<file path="config.mk">
export PLATFORM = asap7
export DESIGN_NAME = updi_uart_rx_flat
export DESIGN_NICKNAME = d
export VERILOG_FILES = /design/src/rtl/updi_uart_rx_if.sv /design/src/rtl/updi_uart_rx.sv /design/src/flat_wrapper.sv
export SDC_FILE = /design/constraint.sdc
export NUM_CORES = 1
export LEC_CHECK = 0
export BUFFER_PORTS_ARGS = -buffer_cell BUFx2_ASAP7_75t_R
export CELL_PAD_IN_SITES_DETAIL_PLACEMENT = 1
export CELL_PAD_IN_SITES_GLOBAL_PLACEMENT = 1
export CORE_MARGIN = 2.5
export CORE_UTILIZATION = 43
export CORNER = BC
export DETAILED_ROUTE_END_ITERATION = 7
export GPL_ROUTABILITY_DRIVEN = 0
export HOLD_SLACK_MARGIN = 8.0
export PLACE_DENSITY = 0.81
export SLEW_MARGIN = 10
export SYNTH_ARGS = -nofsm -noshare
export SYNTH_HDL_FRONTEND = slang
export SYNTH_SLANG_ARGS = --single-unit
</file>
<file path="constraint.sdc">
# times in ps, capacitances in fF
create_clock -name clk -period 230 [get_ports clk]
set_clock_uncertainty 20 [all_clocks]
set_input_delay 11.5 -clock clk [delete_from_list [all_inputs] [get_ports clk]]
set_output_delay 11.5 -clock clk [all_outputs]
set_load 2 [all_outputs]
</file>
<file path="src/rtl/updi_uart_rx_if.sv">
// rtl/updi_uart_rx_if.sv - RX FIFO write port between the UPDI UART receiver and its FIFO
// fifo_data  : received byte, valid with fifo_wr_en
// fifo_wr_en : one-cycle write strobe
// fifo_full  : FIFO cannot accept a byte
interface updi_uart_rx_if;
    logic [7:0] fifo_data;
    logic       fifo_wr_en;
    logic       fifo_full;

    modport master (
        output fifo_data,
        output fifo_wr_en,
        input  fifo_full
    );

    modport slave (
        input  fifo_data,
        input  fifo_wr_en,
        output fifo_full
    );
endinterface

</file>
<file path="src/rtl/updi_uart_rx.sv">
// rtl/updi_uart_rx.sv - UPDI 8E2 UART receiver with parity/frame/overrun and BREAK detection
// clk, rst       : system clock, synchronous active-high reset
// rx_in          : raw asynchronous UPDI line
// enable         : allows start-bit detection
// fifo           : RX FIFO write port (master side)
// break_detected : one-cycle pulse when a BREAK ends
// err_flags      : sticky {overrun, frame, parity}; rx_error is their OR
// clear_errors   : clears err_flags, new errors in the same cycle win
// busy           : receiver is not idle
module updi_uart_rx #(
    parameter int UART_CLK_DIV = 1736,
    parameter int CNT_BITS     = $clog2(UART_CLK_DIV) + 1
) (
    input  logic                  clk,
    input  logic                  rst,
    input  logic                  rx_in,
    input  logic                  enable,
    updi_uart_rx_if.master        fifo,
    output logic                  break_detected,
    output logic [2:0]            err_flags,
    output logic                  rx_error,
    input  logic                  clear_errors,
    output logic                  busy
);

    typedef enum logic [2:0] {
        S_IDLE,
        S_START,
        S_DATA,
        S_PARITY,
        S_STOP1,
        S_STOP2,
        S_BREAK_WAIT
    } state_t;

    // cnt holds the number of cycles left until the next sample; loading
    // DIV/2-1 on the edge cycle puts the first sample DIV/2 cycles after it.
    localparam logic [CNT_BITS-1:0] HALF_LOAD = CNT_BITS'(UART_CLK_DIV / 2 - 1);
    localparam logic [CNT_BITS-1:0] FULL_LOAD = CNT_BITS'(UART_CLK_DIV - 1);

    state_t                state;
    state_t                state_next;
    logic                  rx_meta;
    logic                  rx_s;
    logic                  rx_prev;
    logic [CNT_BITS-1:0]   cnt;
    logic [2:0]            bit_idx;
    logic [7:0]            shift;
    logic                  par;
    logic                  sample;
    logic                  start_edge;
    logic                  is_break;
    logic                  do_write;
    logic                  do_break;
    logic [2:0]            err_set;

    assign sample     = (cnt == '0);
    assign start_edge = enable && rx_prev && !rx_s;
    assign is_break   = (shift == 8'h00) && !par;
    assign rx_error   = |err_flags;

    always_ff @(posedge clk) begin
        if (rst) begin
            state <= S_IDLE;
        end else begin
            state <= state_next;
        end
    end

    always_comb begin
        state_next = state;
        case (state)
            S_IDLE:       if (start_edge) state_next = S_START;
            S_START:      if (sample) state_next = rx_s ? S_IDLE : S_DATA;
            S_DATA:       if (sample && bit_idx == 3'd7) state_next = S_PARITY;
            S_PARITY:     if (sample) state_next = S_STOP1;
            S_STOP1: begin
                if (sample) begin
                    if (rx_s)          state_next = S_STOP2;
                    else if (is_break) state_next = S_BREAK_WAIT;
                    else               state_next = S_IDLE;
                end
            end
            S_STOP2:      if (sample) state_next = S_IDLE;
            S_BREAK_WAIT: if (rx_s) state_next = S_IDLE;
            default:      state_next = S_IDLE;
        endcase
    end

    always_comb begin
        busy     = (state != S_IDLE);
        do_write = 1'b0;
        do_break = 1'b0;
        err_set  = 3'b000;
        case (state)
            S_STOP1: begin
                if (sample && !rx_s && !is_break) err_set[1] = 1'b1;
            end
            S_STOP2: begin
                if (sample) begin
                    if (!rx_s)              err_set[1] = 1'b1;
                    else if (^{shift, par}) err_set[0] = 1'b1;
                    else if (fifo.fifo_full) err_set[2] = 1'b1;
                    else                    do_write   = 1'b1;
                end
            end
            S_BREAK_WAIT: begin
                if (rx_s) do_break = 1'b1;
            end
            default: ;
        endcase
    end

    always_ff @(posedge clk) begin
        if (rst) begin
            rx_meta         <= 1'b1;
            rx_s            <= 1'b1;
            rx_prev         <= 1'b1;
            cnt             <= '0;
            bit_idx         <= 3'd0;
            shift           <= 8'h00;
            par             <= 1'b0;
            fifo.fifo_data  <= 8'h00;
            fifo.fifo_wr_en <= 1'b0;
            break_detected  <= 1'b0;
            err_flags       <= 3'b000;
        end else begin
            rx_meta         <= rx_in;
            rx_s            <= rx_meta;
            rx_prev         <= rx_s;
            fifo.fifo_wr_en <= do_write;
            break_detected  <= do_break;
            if (do_write) fifo.fifo_data <= shift;
            err_flags <= err_set | (clear_errors ? 3'b000 : err_flags);

            if (state == S_IDLE) begin
                cnt     <= HALF_LOAD;
                bit_idx <= 3'd0;
            end else if (sample) begin
                cnt <= FULL_LOAD;
            end else begin
                cnt <= cnt - 1'b1;
            end

            if (sample && state == S_DATA) begin
                shift   <= {rx_s, shift[7:1]};
                bit_idx <= bit_idx + 3'd1;
            end
            if (sample && state == S_PARITY) par <= rx_s;
        end
    end

endmodule

</file>
<file path="src/flat_wrapper.sv">
// flat-port wrapper written by rule: the top's interface ports become plain ports
module updi_uart_rx_flat 
#(
    parameter int UART_CLK_DIV = 1736,
    parameter int CNT_BITS     = $clog2(UART_CLK_DIV) + 1
)
  (clk, rst, rx_in, enable, break_detected, err_flags, rx_error, clear_errors, busy, fifo_fifo_data, fifo_fifo_wr_en, fifo_fifo_full);
  updi_uart_rx_if fifo_i ();
  input  logic clk;
  input  logic rst;
  input  logic rx_in;
  input  logic enable;
  output logic break_detected;
  output logic [2:0] err_flags;
  output logic rx_error;
  input  logic clear_errors;
  output logic busy;
  output wire logic [$bits(fifo_i.fifo_data)-1:0] fifo_fifo_data;
  output wire logic [$bits(fifo_i.fifo_wr_en)-1:0] fifo_fifo_wr_en;
  input wire logic [$bits(fifo_i.fifo_full)-1:0] fifo_fifo_full;
  assign fifo_fifo_data = fifo_i.fifo_data;
  assign fifo_fifo_wr_en = fifo_i.fifo_wr_en;
  assign fifo_i.fifo_full = fifo_fifo_full;
  updi_uart_rx #(.UART_CLK_DIV(UART_CLK_DIV), .CNT_BITS(CNT_BITS)) u_core (.clk(clk), .rst(rst), .rx_in(rx_in), .enable(enable), .fifo(fifo_i), .break_detected(break_detected), .err_flags(err_flags), .rx_error(rx_error), .clear_errors(clear_errors), .busy(busy));
endmodule
</file>
==> metrics.txt, run 1 <==
M2 WL=252 um; Crit. End Element=flop; ys async rst share=0; FMAX=4514 MHz; vias per cell=6.156; run status=finished clean; Leak=24.57 nW; Primary FF master, synth=DFFHQNx1; Worst Path Max Fanout=12; gr ovfl total=0; min cycle time layout=221.5 ps; Reg clk slew, reported paths=28 ps; Initial Util=0.4526; max layer used=M5; cts bufs inserted=5; final-stage net count=291; TritonCTS clock tree=done; DP HPWL=449.5 um; routed wl M4=45 um; sequential share of the synthesized area=0.4060; antenna violation net count after detailed routing=0; Filler cells=483; WP data required=248 ps; ANT cells=0; worst rel slew slack=0.6277; Reg2Reg Depth=5; WL per Instance=1.746 um; Final Setup Violations=0; slack of the critical path=8.455 ps; CTS H-tree depth=2; CORE AREA=68.23 um2; Root Buffer=BUFx2; IO Pins=21; warnings from Yosys=1; #FFs+latches synth=43; port bufs=20; Die Footprint=181.5 um2; Max IR drop VDD=4362 uV; clk sink count=43; PwrDens=21160 nW/um2; Syn-to-layout area delta=20.63%; Via Count=2130; Hold Path Class=input pin to flop; Syn Area/Cell=0.1354 um2; Max Root-Sink Buffers=2; # rows=30; Slew Viols, Final=0; pin count of the biggest net entering global routing=25; Post-Synthesis Cells=228; Worst Setup Start Kind=flop; first-pass GRT wire length=1004 um; pre-CTS setup slack=6.363 ps; setup bufs post-CTS=0; unrepaired setup endpoints after global routing=false; routed wire length=604 um; Crit Path Category=flop to flop; Synth cell types=32; die width=13.47 um; hold depth=6; share of cells above drive strength 1=0.4231; Final period util=0.9632; # DRC=0; Synth Cell Area=30.88 um2; M3 WL=295 um; Die Y=13.47 um; Fin Setup TNS=0 ps; endpoints failing hold=0; Slew @ Worst Pin=119.1 ps; Mapped Nets=234; crit path DAT=239 ps; max-cap violation count=0; clock latency on the worst-skew pair=41 ps; Pre-antenna DRT Iters=3; vias in the first global route=2087; Total GRT Usage=0.04279; Iter 0 DRT Violations=114
what timing repair did:
action,4_1_cts,5_1_grt
gates resized for setup,0,1
hold buffers,18,0
endpoints found under the hold margin,22,0
endpoints found under the setup margin,0,1
power by group:
part | internal (mW) | total (mW) | switching [mW]
Sequential | 0.316 | 0.335 | 0.0188
Clock | 0.0699 | 0.161 | 0.0911
Combinational | 0.147 | 0.292 | 0.145
sequential cells by signal (all words and copies together) (netlist names):
register and cells:
u_core.bit_idx 3, u_core.break_detected 1, u_core.cnt 12, u_core.err_flags 3
u_core.fifo.fifo_data 8, u_core.fifo.fifo_wr_en 1, u_core.par 1, u_core.rx_meta 1
u_core.rx_prev 1, u_core.rx_s 1, u_core.shift 8, u_core.state 3
critical path, cell delays in order, from the launching register on:
cell      delay [ps]
DFFHQNx1          56
XOR2x2            34
XNOR2x1           17
XNOR2x2           40
NAND3x2           29
AOI211x1          21
layer usage:
| layer | vias to the layer above | global-route usage |
|---|---|---|
| M1 | 888 | - |
| M2 | 1166 | 0.09262 |
| M3 | 58 | 0.08541 |
| M4 | 18 | 0.01750 |
| M5 | 0 | 0.01203 |
| M6 | 0 | 0 |
| M7 | - | 0 |
Yosys cell counts (7+ instances only):
cell type	count	area, um2
NOR2x1	8	0.6998
OA21x2	14	1.429
AOI211x1	8	1.400
INVx1	36	1.575
AND4x1	15	1.531
AND2x2	7	0.6124
DFFHQNx1	43	12.54
XNOR2x2	10	1.604
AND3x1	14	1.225
OA211x2	11	1.283
NAND2x1	14	1.225
AOI21x1	7	0.8165
metrics by stage:
stage | area, um2 | util | hold WS (ps) | cells | total power, mW
2_1_floorplan | 30.88 | - | -3.949 | 228 | 0.5839
5_1_grt | 37.25 | 0.5459 | 8.796 | 346 | 0.8137
6_report | 37.25 | 0.5459 | 10.28 | 346 | 0.7883
4_1_cts | 37.24 | 0.5457 | 8.772 | 346 | 0.7893
3_3_place_gp | 35.18 | 0.5156 | 7.710 | 320 | 0.6270
3_5_place_dp | 35.18 | 0.5156 | 8.115 | 320 | 0.6322
cells in the final DEF, fill, tap and decap left out, types with 6 or more instances in the layout:
cell type	netlist	final
XNOR2x2	10	10
AOI21x1	7	7
AOI211x1	8	8
INVx1	36	36
DFFHQNx1	43	43
NAND2x1	14	14
NOR2x1	8	8
BUFx2	6	45
AND3x1	14	13
AND4x1	15	15
OA211x2	11	11
OA21x2	14	14
AND2x2	7	7
BUFx3	2	21
AO21x1	6	6
final timing paths:
check | start | endpoint | slack (ps)
setup / recovery | u_core.shift[3] | u_core.fifo.fifo_data[3] | 8
hold / removal | rx_in | u_core.rx_meta | 10
setup reg to reg | u_core.shift[3] | u_core.fifo.fifo_data[3] | 8
hold reg to reg | u_core.rx_meta | u_core.rx_s | 11
cell families after synthesis:
| family | count (synthesis) | share of synthesized area |
|---|---|---|
| xor+xnor | 13 | 0.06846 |
| flops | 43 | 0.4060 |
| compound gates | 49 | 0.1898 |
| simple gates | 76 | 0.2512 |
| buf+inv | 47 | 0.08451 |
layout make-up:
cell class / instances / area, um2 / area share
Clock buffer: 8 / 0.7436 / 0.01996
Inverter: 36 / 1.575 / 0.04227
Multi-Input combinational cell: 138 / 15.75 / 0.4227
Sequential cell: 43 / 12.54 / 0.3366
Tap cell: 60 / 1.750 / 0.04697
Timing Repair Buffer: 61 / 4.899 / 0.1315
No activity file was read; power rests on OpenSTA's default activity.
==> run 2: changes to the inputs <==
--- a/config.mk
+++ b/config.mk
@@ -8,6 +8,7 @@
 export BUFFER_PORTS_ARGS = -buffer_cell BUFx2_ASAP7_75t_R
 export CELL_PAD_IN_SITES_DETAIL_PLACEMENT = 1
 export CELL_PAD_IN_SITES_GLOBAL_PLACEMENT = 1
+export CORE_ASPECT_RATIO = 1.5
 export CORE_MARGIN = 2.5
 export CORE_UTILIZATION = 43
 export CORNER = BC
==> run 2 against run 1 <==
Against the previous run: cell count is 5.8% higher; sequential power is essentially flat; sequential cell count unchanged; combinational power about the same; first-iteration DRC count shrank 68%; count of clock-buffer cells in the layout is 1 lower; die area increased by 0.97%; sequential share of layout area shrank 0.78 points; global-route usage rose by 0.21 points; register-to-register slack lost 3 ps.
==> metrics.txt, run 2 (synthesis results as in run 1) <==
# rows=37 (+23%); commonest non-fill, non-tap cell in the layout=BUFx2; Crit Path Category=flop to flop; min cycle time layout=224.3 ps (+2.795 ps); M3 WL=356 um (+21%); Worst Setup Start Kind=flop; vias per cell=6.077 (-1.3%); TritonCTS clock tree=done; max-cap violation count=0 (unchanged); Root Buffer=BUFx2; fin cells=366 (+5.8%); die width=11.92 um (-12%); antenna violation net count after detailed routing=0 (unchanged); hold depth=1 (-5); DP HPWL=465.9 um (+3.6%); PwrDens=20960 nW/um2 (-0.94%); Slew @ Worst Pin=99.29 ps (-19.86 ps); most frequent cells in the layout=BUFx2 (44), DFFHQNx1 (43), INVx1 (36); run status=finished clean; gr ovfl total=0 (unchanged); Buf+Inv Stages, Crit Path=0 (unchanged); Die Footprint=183.3 um2 (+0.97%); # DRC=0 (unchanged); Crit. End Element=flop; Hold Path Class=flop to flop; port bufs=20 (unchanged); FMAX=4458 MHz (-1.2%); Final period util=0.9754 (+0.01215); cts bufs inserted=5 (unchanged); max reg flops=12 (unchanged); reg2reg start=u_core.cnt[2]; largest stage delay on the critical path=45 ps (-11 ps); M2 WL=222 um (-12%); endpoints failing hold=0 (unchanged); pre-CTS setup slack=6.118 ps (-0.2442 ps); Filler cells=489 (+1.2%); routed wl M4=43 um (-4.4%); slowest cell on the critical path=DFFHQNx1; clock latency on the worst-skew pair=42 ps (+2 ps); ANT cells=0 (unchanged); routed wire length=644 um (+6.6%); crit path cell chain=AND5x2 -> AND2x4 -> NAND2x2 -> OR4x1 -> OR4x1 -> AOI21x1; placed inst area=35.82 um2 (+1.8%); first-pass GRT wire length=1060 um (+5.6%); final core occ=0.5567 (+0.01077); final-stage net count=297 (+2.1%); worst rel slew slack=0.6897 (+0.06206); Reg2Reg Capture Point=u_core.bit_idx[2]; CP top delay family=simple AND/OR/NAND/NOR gates; Regs by FF count=u_core.cnt x12, u_core.fifo.fifo_data x8, u_core.shift x8; clk sink count=43 (unchanged); Worst Path Max Fanout=6 (-6); slack of the critical path=5.660 ps (-2.795 ps); WL per Instance=1.760 um (+0.80%); Slew Viols, Final=0 (unchanged); WP data required=241 ps (-7 ps); pin count of the biggest net entering global routing=20 (-20%); Post-Place Cells=338 (+5.6%); Max IR drop VDD=3752 uV (-14%); Die Y=15.38 um (+14%); Final Setup Violations=0 (unchanged); Max Root-Sink Buffers=2 (unchanged); Leak=25.22 nW (+2.6%); Via Count=2224 (+4.4%); IO Pins=21 (unchanged); CP dominant cell by count=OR4x1; Pre-antenna DRT Iters=3 (unchanged); Iter 0 DRT Violations=36 (-68%); share of cells above drive strength 1=0.4315 (+0.008430); Reg2Reg Depth=6 (+1); Reg clk slew, reported paths=32 ps (+4 ps); flop-to-flop setup slack=6 ps (-3 ps); fin area=38.14 um2 (+2.4%); Initial Util=0.4507 (-0.001830); vias in the first global route=2205 (+5.7%); Syn-to-layout area delta=23.51%; Total GRT Usage=0.04490 (+0.002103); source of the worst hold timing path=u_core.rx_meta; CORE AREA=68.51 um2 (+0.41%); CTS H-tree depth=2 (unchanged); most flop-heavy register=u_core.cnt; crit path DAT=235 ps (-4 ps); Hold Path Sink=u_core.rx_s
## run 2: changes by cell type in the layout (fill, tap and decap cells not counted)
cell / delta
BUFx3: +6
AND3x1: +1
AND3x2: -1
BUFx2: -1
BUFx4f: +1
BUFx6f: -1
INVx3: +1
## run 2: metrics by stage
stage | power (mW) | setup TNS [ps] | hold WS (ps)
finish | 0.7994 | 0 | 11.74
global route | 0.8214 | -0.1505 | 13.25
CTS | 0.7998 | 0 | 11.89
detailed placement | 0.6354 | 0 | 7.789
global placement | 0.6316 | 0 | 7.645
floorplan | 0.5839 | 0 | -3.949
## run 2: cell type report
cell class              instances  area (um2)  area share
repair buffers                 67       5.351      0.1403
clock buffers                   7      0.7144     0.01873
inverters                      36       1.575     0.04128
multi-input cells             138       15.73      0.4125
well taps                      74       2.158     0.05657
flip-flops and latches         43       12.54      0.3287
clock inverters                 1     0.07290    0.001911
## run 2: worst max-delay path by stage
stage                         from                       end  cells past startpoint
detailed placement      u_core.par  u_core.fifo.fifo_data[1]                      7
global placement    u_core.cnt[10]           u_core.shift[5]                      6
CTS                     u_core.par       u_core.err_flags[0]                      8
floorplan            u_core.cnt[0]           u_core.shift[6]                      6
finish               u_core.cnt[2]         u_core.bit_idx[2]                      6
global route            u_core.par       u_core.err_flags[2]                      7
## run 2: layer usage
metal | part of all wire | GRT usage
M3 | 0.55 | 0.1020
M6 | 0 | 0
M5 | 0.034 | 0.01300
M4 | 0.067 | 0.01807
M7 | 0 | 0
M2 | 0.34 | 0.08239
## run 2: worst reg2reg max path: cells and delay by family (launching register included)
| kind | cells | stage delay [ps] |
|---|---|---|
| flip-flops | 1 | 45 |
| AND/OR/NAND/NOR | 5 | 138 |
| AO/OA/AOI/OAI | 1 | 10 |
## run 2: what timing repair did
item                                   in CTS  in global routing
gates resized for setup                     0                  1
setup endpoints to repair                   0                  6
endpoints found under the hold margin      25                  0
hold buffers                               20                  0
setup buffers                               0                  1
## run 2: power by group
part	switching [mW]	internal (mW)
clock	0.0965	0.0718
combinational	0.142	0.151
sequential	0.0219	0.316
==> run 3: changes to the inputs <==
==> constraint.sdc (replaced) <==
# times in ps, capacitances in fF
create_clock -name clk -period 200 [get_ports clk]
set_clock_uncertainty 20 [all_clocks]
set_input_delay 10 -clock clk [delete_from_list [all_inputs] [get_ports clk]]
set_output_delay 10 -clock clk [all_outputs]
set_load 2 [all_outputs]
==> run 3 against run 2 <==
Against the previous run: the run now ends with setup timing unresolved; cell count grew 8.7%; global-route usage grew 0.70 points; core utilization grew 6.1 points; worst hold slack gained 0.33 ps; sequential cell count is the same; wire length grew 23%; sequential share of layout area shrank 3.3 points.
==> metrics.txt, run 3 (synthesis results as in run 1) <==
run status=finished, violations left; violated checks=setup timing; Worst Setup Start Kind=flop; Worst Path Max Fanout=8 (+2); most flop-heavy register=u_core.cnt; Slew @ Worst Pin=64.14 ps (-35.15 ps); WL per Instance=1.992 um (+13%); Crit Path Category=flop to flop; routed wire length=793 um (+23%); register area=12.54 um2 (unchanged); Root Buffer=BUFx2; tightest hold margin=12.07 ps (+0.3313 ps); final core occ=0.6178 (+0.06108); max reg flops=12 (unchanged); antenna violation net count after detailed routing=0 (unchanged); worst rel slew slack=0.7996 (+0.1098); commonest non-fill, non-tap cell in the layout=BUFx3; CTS H-tree depth=2 (unchanged); overall power=1.067 mW (+33%); Reg clk slew, reported paths=32 ps (about the same); CP top delay family=XOR/XNOR gates; die width=11.92 um (unchanged); Syn-to-layout area delta=37.07%; IO Pins=21 (unchanged); final-stage net count=329 (+11%); unrepaired setup endpoints after global routing=true; Switch Pwr=0.3304 mW (+27%); max-cap violation count=0 (unchanged); endpoints failing hold=0 (unchanged); vias in the first global route=2497 (+13%); WP data required=214 ps (-27 ps); FMAX=4588 MHz (+2.9%); Hold Path Class=flop to flop; slack of the critical path=-17.98 ps (-23.64 ps); Buf+Inv Stages, Crit Path=1 (+1); Final Setup Violations=27 (+27); DP HPWL=508.1 um (+9.1%); Max Root-Sink Buffers=2 (unchanged); Via Count=2389 (+7.4%); Fin Setup TNS=-277.2 ps (-277.2 ps); sw frac=0.3098 (-0.01583); # DRC=0 (unchanged); Slew Viols, Final=0 (unchanged); internal power=0.7362 mW (+37%); cts bufs inserted=5 (unchanged); Crit. End Element=flop; Leak=30.73 nW (+22%); Filler cells=506 (+3.5%); Pre-antenna DRT Iters=2 (-1); TritonCTS clock tree=done; Die Footprint=183.3 um2 (unchanged); clock latency on the worst-skew pair=42 ps (about the same); crit path cell chain=XNOR2x2 -> XNOR2x1 -> XNOR2x1 -> XNOR2x2 -> BUFx3 -> OAI22x1 -> AND2x2; Regs by FF count=u_core.cnt x12, u_core.fifo.fifo_data x8, u_core.shift x8; PwrDens=25200 nW/um2 (+20%); Max IR drop VDD=5272 uV (+41%); clock network power share=0.236 (+0.025); gr ovfl total=0 (unchanged); pin count of the biggest net entering global routing=17 (-15%); port bufs=20 (unchanged); largest stage delay on the critical path=47 ps (about the same); vias per cell=6.003 (-1.2%); fin area=42.33 um2 (+11%); # rows=37 (unchanged); Comb power frac=0.400 (+0.034); Total GRT Usage=0.05194 (+0.007045); area of the multi-input gates=16.37 um2 (+4.1%); ANT cells=0 (unchanged); Initial Util=0.4507 (unchanged); crit path DAT=232 ps (-4 ps); most frequent cells in the layout=BUFx3 (52), BUFx2 (45), DFFHQNx1 (43); Die Y=15.38 um (unchanged); slowest cell on the critical path=DFFHQNx1; Sequential Power Share=0.364 (-0.059); Final period util=1.090 (+0.1145); Iter 0 DRT Violations=28 (-22%); CORE AREA=68.51 um2 (unchanged); first-pass GRT wire length=1207 um (+14%); min cycle time layout=218.0 ps (-6.359 ps); clk sink count=43 (unchanged); share of cells above drive strength 1=0.5093 (+0.07775); placed inst area=38.08 um2 (+6.3%)
==> run 3: cell count changes in the layout (fill, tap and decap cells not counted) <==
cell	change
BUFx3	+25
BUFx6f	+7
AND3x1	-4
AND3x4	+4
NAND2x1	-2
NAND2x2	+2
AND2x2	-1
AND2x4	+1
BUFx2	+1
BUFx24	+1
BUFx4f	-1
INVx1	-1
INVx2	+1
INVx3	-1
==> run 3: stage by stage <==
stage	setup WS, ps	cells
2_1_floorplan	-18.57	228
3_3_place_gp	-14.14	359
3_5_place_dp	-17.22	359
4_1_cts	-15.66	396
5_1_grt	-23.56	398
6_report	-17.98	398
==> run 3: layout make-up <==
| cell class | instances | share of cell area |
|---|---|---|
| Sequential cell | 43 | 0.2962 |
| Timing Repair Buffer | 99 | 0.2022 |
| Multi-Input combinational cell | 138 | 0.3868 |
| Clock buffer | 8 | 0.02618 |
| Inverter | 36 | 0.03755 |
| Tap cell | 74 | 0.05098 |
==> run 3: worst paths after layout <==
| kind | start | end | slack (ps) | cells after the start |
|---|---|---|---|---|
| setup reg to reg | u_core.shift[5] | u_core.err_flags[0] | -18 | 7 |
| setup / recovery | u_core.shift[5] | u_core.err_flags[0] | -18 | 7 |
| hold / removal | u_core.rx_meta | u_core.rx_s | 12 | 1 |
| hold reg to reg | u_core.rx_meta | u_core.rx_s | 12 | 1 |
==> run 3: per-layer routing <==
metal / global-route usage / wire (um)
M5: 0.01726 / 28
M7: 0 / 0
M2: 0.08406 / 253
M6: 0 / 0
M3: 0.1329 / 483
M4: 0.01160 / 28
==> run 3: repair_timing <==
action / CTS / global route
hold buffers: 19 / 0
setup buffers: 9 / 2
pin swaps: 31 / 14
gates resized for setup: 5 / 5
gates cloned: 1 / 0
endpoints found under the hold margin: 35 / 0
endpoints found under the setup margin: 22 / 30
==> run 3: power by group through the flow <==
stage          combinational, mW  clock (mW)  sequential [mW]
5_1_grt                    0.442       0.259            0.390
6_report                   0.427       0.252            0.388
4_1_cts                    0.411       0.253            0.388
3_3_place_gp               0.382           0            0.400
2_1_floorplan              0.278           0            0.401
3_5_place_dp               0.389           0            0.401
==> run 3: worst reg2reg max path: cells and delay by family (launching register included) <==
kind	cells	stage delay, ps
AOI/OAI and AO/OA	1	10
DFF	1	47
and+or+nand+nor	1	16
xor gates and xnor gates	4	98
buffers and inverters	1	19
